--- config.mk ---
export PLATFORM = asap7
export DESIGN_NAME = td4_prog_ctrl
export DESIGN_NICKNAME = d
export VERILOG_FILES = /design/src/rtl/td4_prog_ctrl.sv
export SDC_FILE = /design/constraint.sdc
export NUM_CORES = 1
export LEC_CHECK = 0
export ABC_AREA = 1
export CORE_MARGIN = 1
export CORE_UTILIZATION = 46
export CORNER = WC
export CTS_BUF_LIST = BUFx2_ASAP7_75t_R
export DETAILED_ROUTE_END_ITERATION = 6
export DONT_BUFFER_PORTS = 1
export SLEW_MARGIN = 20
export SYNTH_ARGS = -nofsm -noshare
export SYNTH_HDL_FRONTEND = slang
export SYNTH_SLANG_ARGS = --single-unit
export TNS_END_PERCENT = 20
--- constraint.sdc ---
# times in ps, capacitances in fF
create_clock -name clk -period 1380 [get_ports clk]
set_input_delay 276 -clock clk [delete_from_list [all_inputs] [get_ports clk]]
set_output_delay 276 -clock clk [all_outputs]
set_load 3 [all_outputs]
--- src/rtl/td4_prog_ctrl.sv ---
// TD4 program loader/controller: streams a 16-byte program into local memory, holds the CPU in reset, then serves fetches.
// Optional TD4_PROG_CTRL_CNT_EN adds exec_cnt, a saturating count of RUN cycles.
module td4_prog_ctrl #(
  parameter int unsigned RST_CYCLES = 2,
  parameter logic [3:0]  HALT_ADR   = 4'b1111
) (
  input  logic       clk,
  input  logic       reset,
  input  logic       start,
  input  logic       wr_valid,
  output logic       wr_ready,
  input  logic [7:0] wr_data,
  output logic       cpu_reset,
  input  logic [3:0] cpu_adr,
  output logic [7:0] cpu_instr,
  output logic       busy,
  output logic       done
`ifdef TD4_PROG_CTRL_CNT_EN
  ,
  output logic [7:0] exec_cnt
`endif
);

  localparam int unsigned ADR_W  = 4;
  localparam int unsigned DATA_W = 8;
  localparam int unsigned DEPTH  = 16;
  localparam int unsigned HOLD_W = 4;

  typedef enum logic [2:0] {
    S_IDLE,
    S_LOAD,
    S_HOLD,
    S_RUN,
    S_HALT
  } state_e;

  state_e              state_q, state_d;
  logic [ADR_W-1:0]    ptr_q, ptr_d;
  logic [HOLD_W-1:0]   hold_q, hold_d;
  logic                wr_en;
  logic [DATA_W-1:0]   mem_q [DEPTH];

  // State register
  always_ff @(posedge clk or posedge reset) begin
    if (reset) begin
      state_q <= S_IDLE;
    end else begin
      state_q <= state_d;
    end
  end

  // Next-state, write pointer and hold counter
  always_comb begin
    state_d = state_q;
    ptr_d   = ptr_q;
    hold_d  = hold_q;
    wr_en   = 1'b0;
    unique case (state_q)
      S_IDLE: begin
        if (start) begin
          state_d = S_LOAD;
          ptr_d   = '0;
        end
      end
      S_LOAD: begin
        if (wr_valid) begin
          wr_en = 1'b1;
          ptr_d = ptr_q + ADR_W'(1);
          if (ptr_q == ADR_W'(DEPTH - 1)) begin
            state_d = S_HOLD;
            hold_d  = '0;
          end
        end
      end
      S_HOLD: begin
        if (hold_q == HOLD_W'(RST_CYCLES - 1)) begin
          state_d = S_RUN;
        end else begin
          hold_d = hold_q + HOLD_W'(1);
        end
      end
      S_RUN: begin
        // A reload request outranks reaching the halt address
        if (start) begin
          state_d = S_LOAD;
          ptr_d   = '0;
        end else if (cpu_adr == HALT_ADR) begin
          state_d = S_HALT;
        end
      end
      S_HALT: begin
        if (start) begin
          state_d = S_LOAD;
          ptr_d   = '0;
        end
      end
      default: state_d = S_IDLE;
    endcase
  end

  // Output decode; cpu_instr is a zero-latency memory read while running
  always_comb begin
    wr_ready  = 1'b0;
    cpu_reset = 1'b1;
    busy      = 1'b0;
    done      = 1'b0;
    cpu_instr = '0;
    unique case (state_q)
      S_LOAD: begin
        wr_ready = 1'b1;
        busy     = 1'b1;
      end
      S_HOLD: busy = 1'b1;
      S_RUN: begin
        cpu_reset = 1'b0;
        busy      = 1'b1;
        cpu_instr = mem_q[cpu_adr];
      end
      S_HALT: begin
        cpu_reset = 1'b0;
        done      = 1'b1;
        cpu_instr = {4'b1111, HALT_ADR};
      end
      default: ;
    endcase
  end

  always_ff @(posedge clk or posedge reset) begin
    if (reset) begin
      ptr_q  <= '0;
      hold_q <= '0;
    end else begin
      ptr_q  <= ptr_d;
      hold_q <= hold_d;
    end
  end

  // Program memory; cleared on reset so a partial load never survives
  always_ff @(posedge clk or posedge reset) begin
    if (reset) begin
      for (int i = 0; i < int'(DEPTH); i++) begin
        mem_q[i] <= '0;
      end
    end else if (wr_en) begin
      mem_q[ptr_q] <= wr_data;
    end
  end

`ifdef TD4_PROG_CTRL_CNT_EN
  logic [7:0] cnt_q, cnt_d;

  // Restart on RUN entry, count RUN cycles, saturate, hold elsewhere
  always_comb begin
    cnt_d = cnt_q;
    if ((state_d == S_RUN) && (state_q != S_RUN)) begin
      cnt_d = '0;
    end else if ((state_q == S_RUN) && (cnt_q != 8'hFF)) begin
      cnt_d = cnt_q + 8'(1);
    end
  end

  always_ff @(posedge clk or posedge reset) begin
    if (reset) begin
      cnt_q <= '0;
    end else begin
      cnt_q <= cnt_d;
    end
  end

  assign exec_cnt = cnt_q;
`endif

endmodule

## After elaboration in Yosys (flattened, before gate mapping)

Index checks and enable logic that the tools add are counted.

- Magnitude comparators: 3
- Bitwise logic cells: 2
- Equality and inequality tests: 14
- $add $sub $neg: 2
- Mux-type cells: 27
- Reductions and logical operators: 11

Operator list:

| cell | number |
|---|---|
| $bwmux W128 | 1 |
| $bmux W8 S4 | 1 |
| $demux W8 S4 | 1 |
| $mux W8 | 3 |
| $mux W4 | 5 |
| $mux W3 | 6 |
| $pmux W4 S2 | 2 |
| $pmux W8 S2 | 1 |
| $pmux W3 S4 | 1 |
| $ge A5 B5 Y1 const B | 2 |
| $not A4 Y5 | 2 |
| $add A4 B1 Y4 const B | 2 |
| $eq A4 B4 Y1 const B | 2 |
| $ne A2 B2 Y1 const B | 4 |
| $eq A3 B2 Y1 const B | 2 |
| $mux W1 | 6 |
| $reduce_or A3 Y1 | 2 |
| $lt A5 B1 Y1 const B | 1 |
| $reduce_and A5 Y1 | 1 |
| $eq A4 B1 Y1 const B | 1 |
| $ne A2 B1 Y1 const B | 2 |
| $reduce_and A4 Y1 | 1 |
| $reduce_bool A2 Y1 | 2 |
| $reduce_or A2 Y1 | 2 |
| other kinds (6) | 6 |

- Input bits: 16
- Output and inout bits: 12
- Word-level logic and storage cells: 78
- Register bits after elaboration: 139

## Depth between registers and ports, before layout

Gate-level depths: netlist of run 1.

- Depth after elaboration: 6
- Mapped depth: 9
- Gate-level depth less buffers: 8

## Worst setup path before layout of run 1

No wires, ideal clock.

- Path kind: input to output
- Start: input cpu_adr[1]
- End: output cpu_instr[5]
- Cell stages on the path: 7
- Arrival time: 562.6 ps
- Slack: 541.4 ps
- Data required time: 1104.0 ps
- Cell sequence: BUFx2 > NOR2x2 > BUFx2 > OAI21x1 > NAND3x1 > NOR2x1 > OAI21x1

- Cells in the longest elaborated chain, start to end: 5

RTL lines:

| what | line | RTL |
|---|---|---|
| start: declaration | 14 | `input logic [3:0] cpu_adr,` |
| $not A4 Y5 (implied by the code) | 117 | `cpu_instr = mem_q[cpu_adr];` |
| $bmux W8 S4 | 117 |  |
| $mux W8 (implied by the code) (2 in a row) | 117 |  |
| $pmux W8 S2 | 108 | `unique case (state_q)` |
| end: declaration | 15 | `output logic [7:0] cpu_instr,` |

No other way between the ends. The select of a mux whose other input is x is not followed.

## Worst setup path after layout of run 1

- Start: input cpu_adr[0]
- End: output cpu_instr[6]

Same word-level chain as after synthesis.

==> flow_metrics.env, run 1 <==
export IMPL_status="finished, final reports clean"
export IMPL_end_kind="output pin"
export IMPL_required_ps=1104
export IMPL_vdd_ir_drop_max_v=0.000868
export IMPL_cp_start_kind="input port"
export IMPL_skew_ps=12.6
export IMPL_total_leakage_power_uw=1.31
export IMPL_fin_crit_sh_pct=71.8
export IMPL_n_fill_cell=1523
export IMPL_grt_ovfl_total=0
export IMPL_cts_tree="done"
export IMPL_drt_total_wl_mm=2.95
export IMPL_syn_instance_count=962
export IMPL_cp_arrival_ps=715
export IMPL_slew_headroom_pct=22.2
export IMPL_cap_viol_max_count=0
export IMPL_fin_setup_tns_ps=0
export IMPL_cts_resized=0
export IMPL_initial_core_util_pct=47.1
export IMPL_final_setup_viol_count=0
export IMPL_clkLatencyLatePin_ps=133
export IMPL_ys_seq_elements=139
export IMPL_m4_usage_pct=2.60
export IMPL_synth_area_um2=134
export IMPL_yosysWarnings=1
export IMPL_grt_first_pass_wirelength_mm=4.50
export IMPL_top_usage_layer="M2"
export IMPL_layout_nets=1076
export IMPL_drtIter0Drc=199
export IMPL_io_pins=28
export IMPL_whs_ps=84.0
export IMPL_io_buffer_count=0
export IMPL_synth_comb_area_leader="simple AND/OR/NAND/NOR gates"
export IMPL_multi_input_area_um2=70.1
export IMPL_dieHeight_um=19.1
export IMPL_via_count=8767
export IMPL_critPathMaxFanout=82
export IMPL_cts_hold_buf=0
export IMPL_clkSinkCount=139
export IMPL_cts_setup_buffers=0
export IMPL_rows=62
export IMPL_power_density_nw_per_um2=2010
export IMPL_critical_path_class="in2out"
export IMPL_rsz0062_at_grt="false"
export IMPL_yosys_area_share_simple_pct=26.3
export IMPL_drv_slew=0
export IMPL_cts_buffer_depth=2
export IMPL_firstDrtPassIters=4
export IMPL_fin_util_pct=50.0
export IMPL_die_x_um=19.1
export IMPL_synth_fa_ha_area_share_pct=0
export IMPL_fmax_mhz=1010
export IMPL_worst_pin_slew_ps=249
export IMPL_drc=0
export IMPL_area_growth_syn_to_layout_pct=6.23
export IMPL_diodes=0
export IMPL_clock_root_buffer="BUFx2"
export IMPL_setup_ws_ps=389
export IMPL_post_place_ws_ps=432
export IMPL_drive_gt1_share_pct=10.6
export IMPL_final_cell_mix="OAI21x1 (205), DFFASRHQNx1 (139), TIEHIx1 (139)"
export IMPL_synth_compound_area_share_pct=25.8
export IMPL_postSynthAreaPerCell_um2=0.139
export IMPL_ant_nets=0
export IMPL_grt_max_degree=83
export IMPL_worst_r2r_setup_slack_ps=743
export IMPL_h_tree_depth=4
export IMPL_fin_crit_ps=991
export IMPL_via_per_inst=7.32
export IMPL_synth_xor_area_share_pct=0.120
export IMPL_layout_commonest_cell="OAI21x1"
export IMPL_gr_usage_m3_pct=20.2
export IMPL_ys_seq_area_share_pct=39.3
export IMPL_hp_class="reg2reg"
export IMPL_die_area_um2=364
export IMPL_gr_usage_m2_pct=24.7
export IMPL_coreArea_um2=285
export IMPL_clk_pin_slew_ps=61
export IMPL_ff_latch_area_um2=52.7
export IMPL_wl_per_cell_um=2.47
export IMPL_track_usage_pct=10.1
export IMPL_hold_viol=0
export IMPL_dp_hpwl_mm=1.90
export IMPL_synth_cell_type_count=30
export IMPL_finalWeightedCongestion=0.562
export IMPL_grt_pass1_vias=7779
export IMPL_numCtsBuffers=17
## cells in the mapped netlist
library cell / instances / area share (%)
TIEHIx1: 1 / 0.033
XNOR2x2: 1 / 0.12
OA21x2: 3 / 0.23
BUFx3: 8 / 0.52
BUFx2: 55 / 3.0
NOR3x1: 2 / 0.24
NAND2x1: 57 / 3.7
AOI211x1: 8 / 1.0
AND4x1: 1 / 0.076
NAND2x2: 35 / 3.8
INVx1: 98 / 3.2
AO21x1: 73 / 4.8
DFFASRHQNx1: 139 / 39
BUFx6f: 8 / 0.87
NAND3x1: 44 / 5.3
BUFx12f: 2 / 0.39
OAI21x1: 205 / 18
AOI21x1: 18 / 1.6
OR3x1: 33 / 2.2
BUFx5: 1 / 0.087
INVx2: 6 / 0.26
NOR2x1: 134 / 8.7
NAND3x2: 3 / 0.65
AND2x4: 1 / 0.11
INVx3: 2 / 0.11
NOR2x2: 4 / 0.43
OAI22x1: 2 / 0.22
AND2x2: 6 / 0.39
AO31x2: 1 / 0.17
AND3x1: 11 / 0.72
## critical path, cell delays in order
cell and delay (ps):
INVx3 103, BUFx2 131, NOR2x1 44, OAI21x1 27, NAND3x1 22, OAI21x1 28
OAI21x1 35
## final cells by class
class / instances / area share (%)
multi-input cells: 642 / 49.2
flip-flops and latches: 139 / 37.0
tie cells: 139 / 4.27
inverters: 106 / 3.44
well taps: 124 / 2.54
repair buffers: 15 / 1.82
clock buffers: 18 / 0.921
clock inverters: 14 / 0.839
## path summary, 6_finish.rpt
path	startpoint	to	depth (start not counted)
setup / recovery	cpu_adr[0]	cpu_instr[6]	7
hold / removal	mem_q[0]	mem_q[0]	1
setup reg to reg	state_q[0]	mem_q[62]	7
hold reg to reg	mem_q[0]	mem_q[0]	1
max in group asynchronous	reset	state_q[0]	5
min in group asynchronous	reset	mem_q[80]	1
## stage by stage
stage               cells  instance area [um2]  power (uW)
floorplan            1100                  140         219
global placement     1157                  138         230
detailed placement   1159                  138         235
CTS                  1191                  141         287
global route         1197                  142         297
finish               1197                  142         286
## registers in the layout (all words and copies together), names as in the netlist
register	count
mem_q	128
state_q	3
ptr_q	4
hold_q	4
## where the power goes
| group | leakage, uW | internal (uW) | total, uW | switching, uW |
|---|---|---|---|---|
| combinational | 0.930 | 36.2 | 131 | 93.6 |
| clock | 0.0361 | 14.7 | 53.0 | 38.3 |
| sequential | 0.344 | 92.4 | 102 | 9.49 |
## metal layers
| metal | wire, um | vias up |
|---|---|---|
| M4 | 236 | 40 |
| M6 | 0 | 0 |
| M1 | - | 3186 |
| M3 | 1490 | 432 |
| M2 | 1180 | 5109 |
| M5 | 41 | 0 |
| M7 | 0 | - |
## cell families (layout without fill, tap and decap cells)
logic type      count (synthesis)  in the layout
xor+xnor                        1              1
simple gates                  331            331
flops                         139            139
compound gates                310            310
buf+inv                       180            153
other cells                     1            139
No activity file was read; power rests on OpenSTA's default activity.
==> inputs of run 2 (changes only) <==
clock period = 1020 ps   (was 1380 ps; I/O delays follow)
==> flow_metrics.env, run 2 (synthesis results as in run 1) <==
export IMPL_wl_m2_mm=1.22
export IMPL_critPathMaxStageDelay_ps=150
export IMPL_cp_endpoint="cpu_instr[7]"
export IMPL_grt_first_pass_wirelength_mm=4.44
export IMPL_hp_class="in2async"
export IMPL_cts_setup_buffers=0
export IMPL_status="finished, final reports clean"
export IMPL_clkLatencyLatePin_ps=134
export IMPL_cp_start_kind="input port"
export IMPL_fin_util_pct=50.1
export IMPL_power_density_nw_per_um2=2700
export IMPL_rows=62
export IMPL_crit_slowest_cell="INVx3"
export IMPL_dp_hpwl_mm=1.99
export IMPL_io_buffer_count=0
export IMPL_fmax_mhz=1170
export IMPL_layout_nets=1081
export IMPL_slew_headroom_pct=24.1
export IMPL_timing_rr_end="mem_q[56]"
export IMPL_die_area_um2=364
export IMPL_initial_core_util_pct=47.1
export IMPL_drv_slew=0
export IMPL_die_x_um=19.1
export IMPL_cp_depth=7
export IMPL_drc=0
export IMPL_cap_viol_max_count=0
export IMPL_fin_crit_sh_pct=83.7
export IMPL_routed_top_layer="M5"
export IMPL_clkSinkCount=139
export IMPL_io_pins=28
export IMPL_cts_buffer_depth=2
export IMPL_r2r_start="state_q[0]"
export IMPL_cpLargestDelayFamily="buffers and inverters"
export IMPL_finalWeightedCongestion=0.551
export IMPL_dr_wl_m4_um=201
export IMPL_coreArea_um2=285
export IMPL_drtIter0Drc=221
export IMPL_firstDrtPassIters=4
export IMPL_reg_top3="mem_q: 128 flops, hold_q: 4 flops, ptr_q: 4 flops"
export IMPL_cp_arrival_ps=650
export IMPL_via_count=8713
export IMPL_vdd_ir_drop_max_v=0.00106
export IMPL_drive_gt1_share_pct=11.0
export IMPL_h_tree_depth=4
export IMPL_grt_max_degree=83
export IMPL_grt_pass1_vias=7648
export IMPL_drt_total_wl_mm=2.94
export IMPL_track_usage_pct=9.97
export IMPL_worst_r2r_setup_slack_ps=403
export IMPL_final_cell_mix="OAI21x1 (205), DFFASRHQNx1 (139), TIEHIx1 (139)"
export IMPL_critPathMaxFanout=82
export IMPL_area_growth_syn_to_layout_pct=6.32
export IMPL_wl_per_cell_um=2.44
export IMPL_dieHeight_um=19.1
export IMPL_rsz0062_at_grt="false"
export IMPL_wl_m3_mm=1.48
export IMPL_total_leakage_power_uw=1.31
export IMPL_hold_viol=0
export IMPL_diodes=0
export IMPL_grt_ovfl_total=0
export IMPL_via_per_inst=7.25
export IMPL_startpoint="cpu_adr[0]"
export IMPL_ant_nets=0
export IMPL_final_setup_viol_count=0
export IMPL_layout_commonest_cell="OAI21x1"
export IMPL_cts_resized=0
export IMPL_cts_tree="done"
export IMPL_clock_root_buffer="BUFx2"
export IMPL_worst_pin_slew_ps=243
export IMPL_setup_ws_ps=166
export IMPL_cp_common_cell="OAI21x1"
export IMPL_end_kind="output pin"
export IMPL_fin_setup_tns_ps=0
export IMPL_r2r_cells=7
export IMPL_path_cells="INVx3 -> BUFx2 -> OAI21x1 -> OAI21x1 -> NOR2x1 -> OAI21x1 -> OAI21x1"
export IMPL_skew_ps=14.5
export IMPL_regMostFlops="mem_q"
export IMPL_required_ps=816
export IMPL_critical_path_class="in2out"
export IMPL_numCtsBuffers=17
export IMPL_largest_register_ffs=128
export IMPL_fin_crit_ps=854
export IMPL_critPathBufInv=2
export IMPL_clk_pin_slew_ps=71
export IMPL_cts_hold_buf=0
export IMPL_post_place_ws_ps=257
run 2: worst min-delay path by stage:
| stage | to | slack, ps | cells past startpoint |
|---|---|---|---|
| 2_1_floorplan | mem_q[1] | 82 | 1 |
| 3_3_place_gp | mem_q[1] | 85 | 1 |
| 3_5_place_dp | mem_q[6] | 86 | 1 |
| 4_1_cts | mem_q[7] | 56 | 2 |
| 5_1_grt | mem_q[7] | 46 | 2 |
| 6_report | mem_q[120] | 56 | 1 |
run 2: area by class of cell:
class | instances | area [um2]
fillers | 1527 | 142
multi-input cells | 642 | 70.1
flip-flops and latches | 139 | 52.7
tie cells | 139 | 6.08
inverters | 106 | 4.90
well taps | 124 | 3.62
repair buffers | 20 | 2.49
clock inverters | 14 | 1.41
clock buffers | 18 | 1.31
run 2: worst reg2reg max path, stage delays in order, from the launching register on:
cell and delay (ps):
DFFASRHQNx1 141, INVx3 36, NAND3x2 36, NOR2x2 60, AND2x4 105, BUFx2 151, NAND3x1 33, NAND2x1 26
run 2: stage by stage:
stage | cell area (um2) | hold WS [ps] | total power [uW] | std cells
after floorplan | 140 | 82.4 | 296 | 1100
after global placement | 138 | 85.0 | 309 | 1158
after detailed placement | 139 | 86.0 | 310 | 1164
after CTS | 141 | 56.4 | 379 | 1196
after global routing | 143 | 45.6 | 400 | 1202
final | 143 | 56.1 | 384 | 1202
run 2: power by group:
group | internal (uW) | leakage, uW | total [uW] | switching (uW)
logic | 48.1 | 0.927 | 174 | 125
registers | 125 | 0.344 | 138 | 12.6
clock network | 20.0 | 0.0362 | 72.4 | 52.4
run 2: per-layer routing:
| metal | GRT usage (%) | vias up |
|---|---|---|
| M1 | - | 3196 |
| M2 | 25.3 | 5086 |
| M3 | 19.8 | 401 |
| M4 | 2.00 | 30 |
| M5 | 1.48 | 0 |
| M6 | 0 | 0 |
| M7 | 0 | - |
==> inputs of run 3 (changes only) <==
PLACE_DENSITY = 0.66   (was not set)
clock period = 695 ps   (was 1020 ps; I/O delays follow)
==> flow_metrics.env, run 3 (synthesis results as in run 1) <==
export IMPL_status="finished, final reports clean"
export IMPL_fmax_mhz=1520
export IMPL_cts_buffer_depth=2
export IMPL_numCtsBuffers=17
export IMPL_fin_crit_ps=659
export IMPL_layout_nets=1097
export IMPL_via_count=8841
export IMPL_initial_core_util_pct=47.1
export IMPL_cts_tree="done"
export IMPL_end_kind="output pin"
export IMPL_whs_ps=19.6
export IMPL_die_area_um2=364
export IMPL_via_per_inst=7.26
export IMPL_worst_pin_slew_ps=253
export IMPL_track_usage_pct=9.63
export IMPL_finalWeightedCongestion=0.552
export IMPL_dp_hpwl_mm=1.91
export IMPL_grt_first_pass_wirelength_mm=4.32
export IMPL_reg_top3="mem_q: 128 flops, hold_q: 4 flops, ptr_q: 4 flops"
export IMPL_regMostFlops="mem_q"
export IMPL_dieHeight_um=19.1
export IMPL_slew_headroom_pct=21.0
export IMPL_largest_register_ffs=128
export IMPL_swShare_pct=49.0
export IMPL_grt_max_degree=83
export IMPL_critical_path_class="reg2out"
export IMPL_final_setup_viol_count=0
export IMPL_coreArea_um2=285
export IMPL_post_place_ws_ps=104
export IMPL_vdd_ir_drop_max_v=0.00195
export IMPL_power_density_nw_per_um2=3830
export IMPL_p_seq_share_pct=37.2
export IMPL_io_pins=28
export IMPL_total_leakage_power_uw=1.30
export IMPL_r2r_start="state_q[0]"
export IMPL_firstDrtPassIters=4
export IMPL_clk_pin_slew_ps=58
export IMPL_final_cell_mix="OAI21x1 (205), DFFASRHQNx1 (139), TIEHIx1 (139)"
export IMPL_cp_start_kind="flip-flop"
export IMPL_diodes=0
export IMPL_drive_gt1_share_pct=12.5
export IMPL_h_tree_depth=4
export IMPL_die_x_um=19.1
export IMPL_power_uw=546
export IMPL_grt_pass1_vias=7515
export IMPL_area_growth_syn_to_layout_pct=6.49
export IMPL_fin_crit_sh_pct=94.8
export IMPL_setup_ws_ps=36.2
export IMPL_skew_ps=12.0
export IMPL_fin_setup_tns_ps=0
export IMPL_drtIter0Drc=195
export IMPL_startpoint="state_q[2]"
export IMPL_cap_viol_max_count=0
export IMPL_net_switching_power_uw=268
export IMPL_numPlacedInstances=1171
export IMPL_drv_slew=0
export IMPL_grt_ovfl_total=0
export IMPL_clkLatencyLatePin_ps=131
export IMPL_cp_arrival_ps=520
export IMPL_drt_total_wl_mm=2.86
export IMPL_p_int_uw=278
export IMPL_clock_root_buffer="BUFx2"
export IMPL_required_ps=556
export IMPL_hold_viol=0
export IMPL_layout_commonest_cell="OAI21x1"
export IMPL_critPathMaxFanout=8
export IMPL_rows=62
export IMPL_wl_per_cell_um=2.35
export IMPL_hp_class="in2async"
export IMPL_clockPowerShare_pct=17.0
export IMPL_rsz0062_at_grt="false"
export IMPL_stdcell_count=1217
export IMPL_drc=0
export IMPL_ant_nets=0
export IMPL_clkSinkCount=139
export IMPL_io_buffer_count=0
export IMPL_combPwrFrac_pct=45.8
## run 3: cell types whose count changed in the layout (fill, tap and decap cells not counted), moves of 3 or more
cell,before,now
BUFx10,4,0
BUFx2,25,46
BUFx3,0,4
BUFx4f,5,2
INVx2,11,17
INVx4,4,1
INVx5,3,0
## run 3: path summary, 6_finish.rpt
path | end | slack, ps | cells after the start
min in group clk | ptr_q[1] | 28 | 3
worst min register to register | mem_q[4] | 84 | 1
worst min-delay path | mem_q[40] | 20 | 2
worst max-delay path | cpu_instr[7] | 36 | 4
worst max register to register | mem_q[19] | 96 | 7
max in group asynchronous | hold_q[1] | 447 | 3
## run 3: area by class of cell
cell class / count / area [um2]
fillers: 1486 / 142
tie cells: 139 / 6.08
clock inverters: 10 / 0.656
multi-input cells: 642 / 70.2
clock buffers: 21 / 1.53
well taps: 124 / 3.62
flip-flops and latches: 139 / 52.7
repair buffers: 36 / 3.08
inverters: 106 / 4.96
## run 3: what timing repair did
item                                    in CTS  in global routing
endpoints found under the setup margin       8                  8
hold endpoints to repair                     5                 30
setup buffers                                0                  0
resized for setup                            2                  1
gates cloned                                 0                  0
hold buffers                                 3                  8
## run 3: routing by layer
metal / share of wire [%] / wire, um / up-vias / track usage (%)
M6: 0 / 0 / 0 / 0
M4: 11 / 303 / 41 / 2.65
M5: 1.6 / 47 / 0 / 1.61
M2: 41 / 1160 / 5086 / 24.7
M3: 47 / 1350 / 488 / 18.3
M1: - / - / 3226 / -
M7: 0 / 0 / - / 0
## run 3: per-stage QoR
| step | area [um2] | utilization, % |
|---|---|---|
| floorplan | 140 | - |
| global placement | 139 | 48.9 |
| detailed placement | 139 | 48.9 |
| CTS | 142 | 49.8 |
| global route | 143 | 50.1 |
| finish | 143 | 50.1 |
## run 3: power groups by stage
stage	Combinational (uW)	Clock, uW	Sequential (uW)
finish	250	93.0	203
global route	264	100	205
CTS	248	94.8	203
detailed placement	247	0	208
global placement	246	0	207
floorplan	226	0	206
## run 3: worst max-delay path: stages (launching register included)
cell	delay (ps)
DFFASRHQNx1	143
INVx2	52
AND3x1	82
INVx2	63
OAI21x1	41
